==> config.mk <==
export PLATFORM = ihp-sg13g2
export DESIGN_NAME = cic_interp_scheduler
export DESIGN_NICKNAME = d
export VERILOG_FILES = /design/src/rtl/cic_pkg.sv /design/src/rtl/cic_phase_counter.sv /design/src/rtl/cic_interp_scheduler.sv
export SDC_FILE = /design/constraint.sdc
export NUM_CORES = 1
export LEC_CHECK = 0
export ABC_AREA = 1
export BUFFER_PORTS_ARGS = -buffer_cell sg13g2_buf_1
export CORE_MARGIN = 25
export CORE_UTILIZATION = 25
export DETAILED_ROUTE_END_ITERATION = 10
export PLACE_DENSITY_LB_ADDON = 0.2
export SYNTH_ARGS = -nofsm -noshare
export SYNTH_HDL_FRONTEND = slang
export SYNTH_HIERARCHICAL = 1
export SYNTH_SLANG_ARGS = --single-unit
==> constraint.sdc <==
create_clock -name i_clk -period 1.3 [get_ports i_clk]
set_clock_uncertainty 0.05 [all_clocks]
set_input_delay 0.13 -clock i_clk [delete_from_list [all_inputs] [get_ports i_clk]]
set_output_delay 0.13 -clock i_clk [all_outputs]
set_load 0.01 [all_outputs]
==> src/rtl/cic_pkg.sv <==
// rtl/cic_pkg.sv - shared types, width helpers and parameter legality for the CIC interpolation scheduler
package cic_pkg;

  typedef enum logic [1:0] {
    PRIME = 2'd0,
    EMIT  = 2'd1,
    WAIT  = 2'd2
  } cic_sched_state_t;

  function automatic int phase_w(input int r);
    return (r > 1) ? $clog2(r) : 1;
  endfunction

  function automatic int prime_w(input int n);
    return (n > 0) ? $clog2(n + 1) : 1;
  endfunction

  function automatic bit params_legal(input int r, input int n);
    return (r >= 2) && (r <= 256) && (n >= 1);
  endfunction

endpackage

==> src/rtl/cic_phase_counter.sv <==
// rtl/cic_phase_counter.sv - modulo-R phase counter with enable, terminal-count flag and load-zero
module cic_phase_counter #(
  parameter int R = 4,
  parameter int W = 2
) (
  input  logic         i_clk,
  input  logic         i_rst,
  input  logic         i_en,
  input  logic         i_clr,
  output logic [W-1:0] o_count,
  output logic         o_tc
);

  localparam logic [W-1:0] LAST = W'(R - 1);

  logic [W-1:0] r_count;

  always_ff @(posedge i_clk or negedge i_rst) begin
    if (!i_rst) begin
      r_count <= '0;
    end else if (i_clr) begin
      r_count <= '0;
    end else if (i_en) begin
      r_count <= (r_count == LAST) ? '0 : r_count + 1'b1;
    end
  end

  assign o_count = r_count;
  assign o_tc    = (r_count == LAST);

endmodule

==> src/rtl/cic_interp_scheduler.sv <==
// rtl/cic_interp_scheduler.sv - rate controller owning comb/integrator enables and zero-stuffing
module cic_interp_scheduler
  import cic_pkg::*;
#(
  parameter int R          = 4,
  parameter int N          = 3,
  parameter int DATA_WIDTH = 32
) (
  input  logic                  i_clk,
  input  logic                  i_rst,
  input  logic                  i_in_valid,
  input  logic [DATA_WIDTH-1:0] i_in_data,
  output logic                  o_in_ready,
  output logic                  o_comb_en,
  output logic [DATA_WIDTH-1:0] o_comb_din,
  input  logic [DATA_WIDTH-1:0] i_comb_out,
  input  logic                  i_tick,
  output logic                  o_int_en,
  output logic [DATA_WIDTH-1:0] o_int_din,
  output logic                  o_out_valid,
  output logic                  o_underrun,
  input  logic                  i_underrun_clr
);

  localparam int PHASE_W = phase_w(R);
  localparam int PRIME_W = prime_w(N);
  localparam logic [PRIME_W-1:0] PRIME_LAST = PRIME_W'(N - 1);

  if (!params_legal(R, N)) begin : g_illegal_params
    $error("cic_interp_scheduler: R must be 2..256 and N must be >= 1");
  end

  cic_sched_state_t   r_state;
  logic [PRIME_W-1:0] r_prime_cnt;
  logic               r_out_valid;
  logic               r_underrun;

  logic [PHASE_W-1:0] w_phase;
  logic               w_tc;
  logic               w_in_ready;
  logic               w_int_en;
  logic               w_fwd;
  logic               w_underrun_set;
  logic               w_accept;

  always_comb begin
    w_in_ready     = 1'b0;
    w_int_en       = 1'b0;
    w_fwd          = 1'b0;
    w_underrun_set = 1'b0;
    case (r_state)
      PRIME: w_in_ready = 1'b1;
      EMIT: begin
        w_in_ready = i_tick & w_tc;
        w_int_en   = i_tick;
        w_fwd      = (w_phase == '0);
      end
      WAIT: begin
        w_in_ready     = 1'b1;
        w_int_en       = i_tick;
        w_underrun_set = i_tick;
      end
      default: w_in_ready = 1'b0;
    endcase
  end

  assign w_accept = i_in_valid & w_in_ready;

  // Phase wraps to 0 on its own after the last EMIT tick; the load only matters when entering EMIT.
  cic_phase_counter #(
    .R(R),
    .W(PHASE_W)
  ) u_phase (
    .i_clk   (i_clk),
    .i_rst   (i_rst),
    .i_en    ((r_state == EMIT) & i_tick),
    .i_clr   ((r_state != EMIT) & w_accept),
    .o_count (w_phase),
    .o_tc    (w_tc)
  );

  always_ff @(posedge i_clk or negedge i_rst) begin
    if (!i_rst) begin
      r_state     <= PRIME;
      r_prime_cnt <= '0;
      r_out_valid <= 1'b0;
      r_underrun  <= 1'b0;
    end else begin
      r_out_valid <= w_int_en;
      if (w_underrun_set) begin
        r_underrun <= 1'b1;
      end else if (i_underrun_clr) begin
        r_underrun <= 1'b0;
      end
      case (r_state)
        PRIME: begin
          if (w_accept) begin
            r_prime_cnt <= r_prime_cnt + 1'b1;
            if (r_prime_cnt == PRIME_LAST) begin
              r_state <= EMIT;
            end
          end
        end
        EMIT: begin
          if (i_tick && w_tc && !i_in_valid) begin
            r_state <= WAIT;
          end
        end
        WAIT: begin
          if (i_in_valid) begin
            r_state <= EMIT;
          end
        end
        default: r_state <= PRIME;
      endcase
    end
  end

  assign o_in_ready  = w_in_ready;
  assign o_comb_en   = w_accept;
  assign o_comb_din  = i_in_data;
  assign o_int_en    = w_int_en;
  assign o_int_din   = w_fwd ? i_comb_out : '0;
  assign o_out_valid = r_out_valid;
  assign o_underrun  = r_underrun;

endmodule

==> impl_metrics.toml, run 1 <==
[synth]
yosys_register_bits = 8
synth_seq_area_share = 0.269
syn_inst = 118
ys.warnings.count = 4
synth_cell_types = 18
post-synth-top-area-cell = "nor2b_2"
syn-num-nets = 187
synthTopCellsByArea = "nor2b_2, dfrbpq_1, buf_1"
syn_avg_cell_area_um2 = 12.3
yosysMostFrequentCell = "buf_1"
synthTopCellsByCount = "buf_1, nor2b_2, inv_1, nand2_1, dfrbpq_1"
synth_top_area_share = 0.270
synth_area_um2 = 1460
synth_flop_cell = "dfrbpq_1"

[clocking]
postCtsSetupBuffers = 0
cts_root_buf = "buf_4"
clkLatencyLatePin_ns = 0.16
clock_sink_count = 8
cts.clk_slew.worst_paths_ns = 0.04
cts_resized = 0
tritoncts = "done"
htreeDepth = 1
cts_hold_buf = 0
cts-buffers-inserted = 3
cts_buffer_depth = 2

[drt]
drtPass1Iterations = 4
drc_errors = 0
ant_nets = 0
routed.top_layer = "Metal4"
wl_mm = 4.81
wl_metal2_mm = 2.37
vias = 820
vias_per_cell = 4.97
wire_per_inst_um = 29.1
drt-initial-drc-count = 23
metal3WireLength_mm = 2.42
dr_wl_metal4_um = 15

[global_routing]
grt_pass1_wl_mm = 6.46
antenna_found_initial = 0
grtUsageTotal = 0.0382
grt-ovfl-total = 0
grt_max_degree = 9
grt_pass1_vias = 803

[critical_path]
worstSetupPathType = "register to primary output"
path_cells = "inv_4, nor2_2, nand2_2, buf_2, nor2b_1, buf_1"
arrival_ns = 1.02
worstPathRequired_ns = 1.12
cpMaxStageDelayCell = "dfrbpq_1"
cp_max_fo = 8
end_kind = "primary output"
path_buf_inv = 3
slowest_delay_ns = 0.25
start_kind = "register"
path_delay_family = "buffers and inverters"

[die]
die_h_um = 126
start_util = 0.267
tap_cells = 0
rows = 19
fp.dieW_um = 126
fp.dieArea_um2 = 16000
ioPinCount = 138
core_um2 = 5450

[power_and_ir_drop]
p_leak_nw = 234
pwr_density_cell_nw_per_um2 = 812
irDropWorstVdd_uv = 2270

[run_status]
status = "finished, final reports clean"

[place]
portBuffers = 73
dp.final_hpwl_mm = 4.45
place.gp.congestion = 0.642

[timing]
slew_viol_final = 0
relSlewSlack = 0.908
worstMarginPinSlew_ns = 0.231
drv_fanout = 0
grt_setup_unrepaired = "no"
max_freq_mhz = 836
finalCritPeriodShare = 0.920
fin_crit_ns = 1.20
final_hold_viol_count = 0
setup_viol = 0
finalSetupTns_ns = 0

[cells_and_area]
syn2layout_area_growth_pct = 21.9
layout-drive-gt1-share = 0.255
nNetsFinal = 236
antennaDiodeCount = 0
final_util = 0.326

[min_path]
hold_class = "input pin to register"

[flow_run]
drv_cap = 0
## worst register-to-register path, delay by kind of cell (launching register included)
kind / cells / stage delay [ns]
AND/OR/NAND/NOR: 5 / 0.42
flip-flops: 1 / 0.25
buffers and inverters: 2 / 0.11
## cell usage in the layout, fill, tap and decap left out, drive strengths merged
master / n
nand3: 3
nor3: 1
buf: 82
nand2: 11
nand4: 1
nand2b: 1
nor2b: 34
xor2: 2
nor2: 5
dfrbpq: 8
inv: 10
a21oi: 1
o21ai: 6
## cells by family after synthesis
| group | synth area share |
|---|---|
| AND/OR/NAND/NOR | 0.418 |
| buffers and inverters | 0.249 |
| flip-flops | 0.269 |
| AO/OA/AOI/OAI | 0.0436 |
| XOR/XNOR | 0.0199 |
## stage by stage
step	cell area, um2	total power [mW]	hold slack, ns	std cells	worst slack (ns)
final	1780	1.44	0.0558	165	0.104
after global routing	1780	1.55	0.0729	165	0.0127
after CTS	1770	1.45	0.0553	165	0.0408
after detailed placement	1730	1.31	0.210	162	0.220
after global placement	1730	1.30	0.210	162	0.256
after floorplan	1460	1.12	0.161	118	0.443
## flip-flops by register name (all words and copies together), names as in the netlist
name	count
r_prime_cnt	2
r_state	2
u_phase/o_count	2
o_out_valid	1
o_underrun	1
## final cells by class
type                       count  area, um2
multi-input combinational     65        702
clock buffer                   3       43.5
timing repair buffer          79        579
inverter                      10       59.9
fill                         388       3670
sequential                     8        392
## power by group
| group | internal, mW | total (mW) | switching, mW |
|---|---|---|---|
| Combinational | 0.327 | 0.791 | 0.464 |
| Sequential | 0.456 | 0.511 | 0.0557 |
| Clock | 0.0843 | 0.141 | 0.0564 |
| Total | 0.867 | 1.44 | 0.576 |
## final timing paths
kind                                start                  to  slack [ns]  cells past startpoint
max                            r_state[0]       o_int_din[19]        0.10                      6
min                        i_underrun_clr          o_underrun        0.06                      2
max reg2reg                    r_state[0]  u_phase/o_count[1]        0.36                      7
min reg2reg                    o_underrun          o_underrun        0.24                      2
max in group asynchronous           i_rst         o_out_valid        0.90                      1
min in group asynchronous           i_rst          r_state[1]        0.28                      1
## layer usage
metal	vias to the layer above	track usage
Metal2	383	0.0895
Metal1	427	-
Metal5	-	0
Metal3	10	0.0642
Metal4	0	0.00204
No activity file was read; power rests on OpenSTA's default activity.
==> run 2, diff against run 1 <==
CORE_MARGIN = default   (was 25)
==> run 2 against run 1 <==
  * Sequential share of layout area about the same
  * Via count decreased by 4.3%
  * Critical path depth increased by 1
  * Die area decreased by 22%
  * Register-to-register slack improved by 0.03 ns
  * Clock-buffer cell count unchanged
==> impl_metrics.toml, run 2 (synthesis gave the netlist of run 1 again) <==
[run_status]
status = "finished, final reports clean"

[global_routing]
antenna_found_initial = 0
grt_max_degree = 9
grt_pass1_vias = 771
grt-ovfl-total = 0
grtUsageTotal = 0.0434
grt_pass1_wl_mm = 5.80

[die]
rows = 19
die_h_um = 111
fp.dieArea_um2 = 12400
tap_cells = 0
ioPinCount = 138
fp.dieW_um = 111
start_util = 0.267
core_um2 = 5450

[drt]
vias_per_cell = 4.79
routed.top_layer = "Metal4"
ant_nets = 0
drtPass1Iterations = 4
wl_metal2_mm = 2.03
dr_wl_metal4_um = 56
drc_errors = 0
drt-initial-drc-count = 20
metal3WireLength_mm = 1.94
wl_mm = 4.02
wire_per_inst_um = 24.5
vias = 785

[min_path]
holdCritStartpoint = "i_underrun_clr"
min_to = "o_underrun"
hold_class = "input pin to register"
whs_path_depth = 2

[power_and_ir_drop]
clock_power_share = 0.096
p_comb_frac = 0.550
internal_power_mw = 0.883
power_frac_seq = 0.354
power.switching_mw = 0.565
p_sw_frac = 0.390
irDropWorstVdd_uv = 2850
pwr_density_cell_nw_per_um2 = 812
p_leak_nw = 236

[cells_and_area]
nNetsFinal = 235
layout_commonest_cell = "buf_1"
layout-drive-gt1-share = 0.268
syn2layout_area_growth_pct = 22.4
finalNonFillerCells = 164
antennaDiodeCount = 0
final_cell_mix = "buf_1, nor2b_2, nand2_1, inv_1, dfrbpq_1"

[clocking]
cts_root_buf = "buf_4"
cts-buffers-inserted = 3
cts_buffer_depth = 2
clkLatencyLatePin_ns = 0.16
cts.clk_slew.worst_paths_ns = 0.04
tritoncts = "done"
cts_hold_buf = 0
clock_sink_count = 8
htreeDepth = 1

[critical_path]
path_delay_family = "buffers and inverters"
timing.rr.end = "u_phase/o_count[1]"
reg2regPathDepth = 7
worst_path_most_repeated_cell = "buf_4"
arrival_ns = 1.00
path_buf_inv = 4
cp.depth = 7
slowest_delay_ns = 0.22
rrSetupSlack_ns = 0.39
cpMaxStageDelayCell = "dfrbpq_2"
worstPathRequired_ns = 1.12
path_cells = "inv_4, nor2_2, nand2_2, buf_4, buf_4, nor2b_2, buf_1"
end_kind = "primary output"
cp_max_fo = 8
start_kind = "register"
worstReg2RegStart = "r_state[0]"
worstSetupPathType = "register to primary output"

[timing]
setup_viol = 0
worstMarginPinSlew_ns = 0.238
finalSetupTns_ns = 0
grt_setup_unrepaired = "no"
slew_viol_final = 0
relSlewSlack = 0.905
drv_fanout = 0
fin_crit_ns = 1.18
setup_ws_ns = 0.120
max_freq_mhz = 847
finalCritPeriodShare = 0.908
final_hold_viol_count = 0

[place]
placed_cells = 160
place.gp.congestion = 0.519
post-place-ws_ns = 0.199
portBuffers = 73
dp.final_hpwl_mm = 3.65

[flow_run]
drv_cap = 0
-- run 2: how the worst max path moves through the flow --
stage / start / endpoint / slack, ns
floorplan: r_state[0] / u_phase/o_count[1] / 0.44
global placement: r_state[0] / o_int_din[3] / 0.26
detailed placement: r_state[0] / o_int_din[29] / 0.20
CTS: r_state[0] / o_int_din[29] / 0.03
global route: r_state[0] / o_int_din[17] / 0.03
finish: r_state[0] / o_int_din[17] / 0.12
-- run 2: per-layer routing --
layer   up-vias  track usage
Metal3       18       0.0687
Metal1      423            -
Metal2      344        0.108
Metal5        -            0
Metal4        0      0.00233
-- run 2: per-stage QoR --
step | hold WS (ns) | util | power (mW) | instance area, um2
global placement | 0.210 | 0.317 | 1.29 | 1730
floorplan | 0.161 | - | 1.12 | 1460
CTS | 0.0480 | 0.325 | 1.46 | 1770
global route | 0.0518 | 0.327 | 1.56 | 1780
detailed placement | 0.210 | 0.317 | 1.31 | 1730
finish | 0.0524 | 0.327 | 1.45 | 1780
-- run 2: layout make-up --
type | count | area (um2)
multi-input cells | 65 | 702
inverters | 10 | 59.9
fillers | 376 | 3660
flip-flops and latches | 8 | 394
clock buffers | 3 | 43.5
repair buffers | 78 | 584
-- run 2: repair_timing --
action / CTS / global route
setup buffers: 0 / 1
resized for setup: 0 / 3
setup endpoints to repair: 0 / 24
-- run 2: power by group through the flow --
stage	combinational (mW)	clock [mW]	sequential, mW
after floorplan	0.614	0	0.506
after global placement	0.780	0	0.512
after detailed placement	0.795	0	0.515
after CTS	0.799	0.146	0.510
after global routing	0.881	0.161	0.522
final	0.796	0.139	0.513
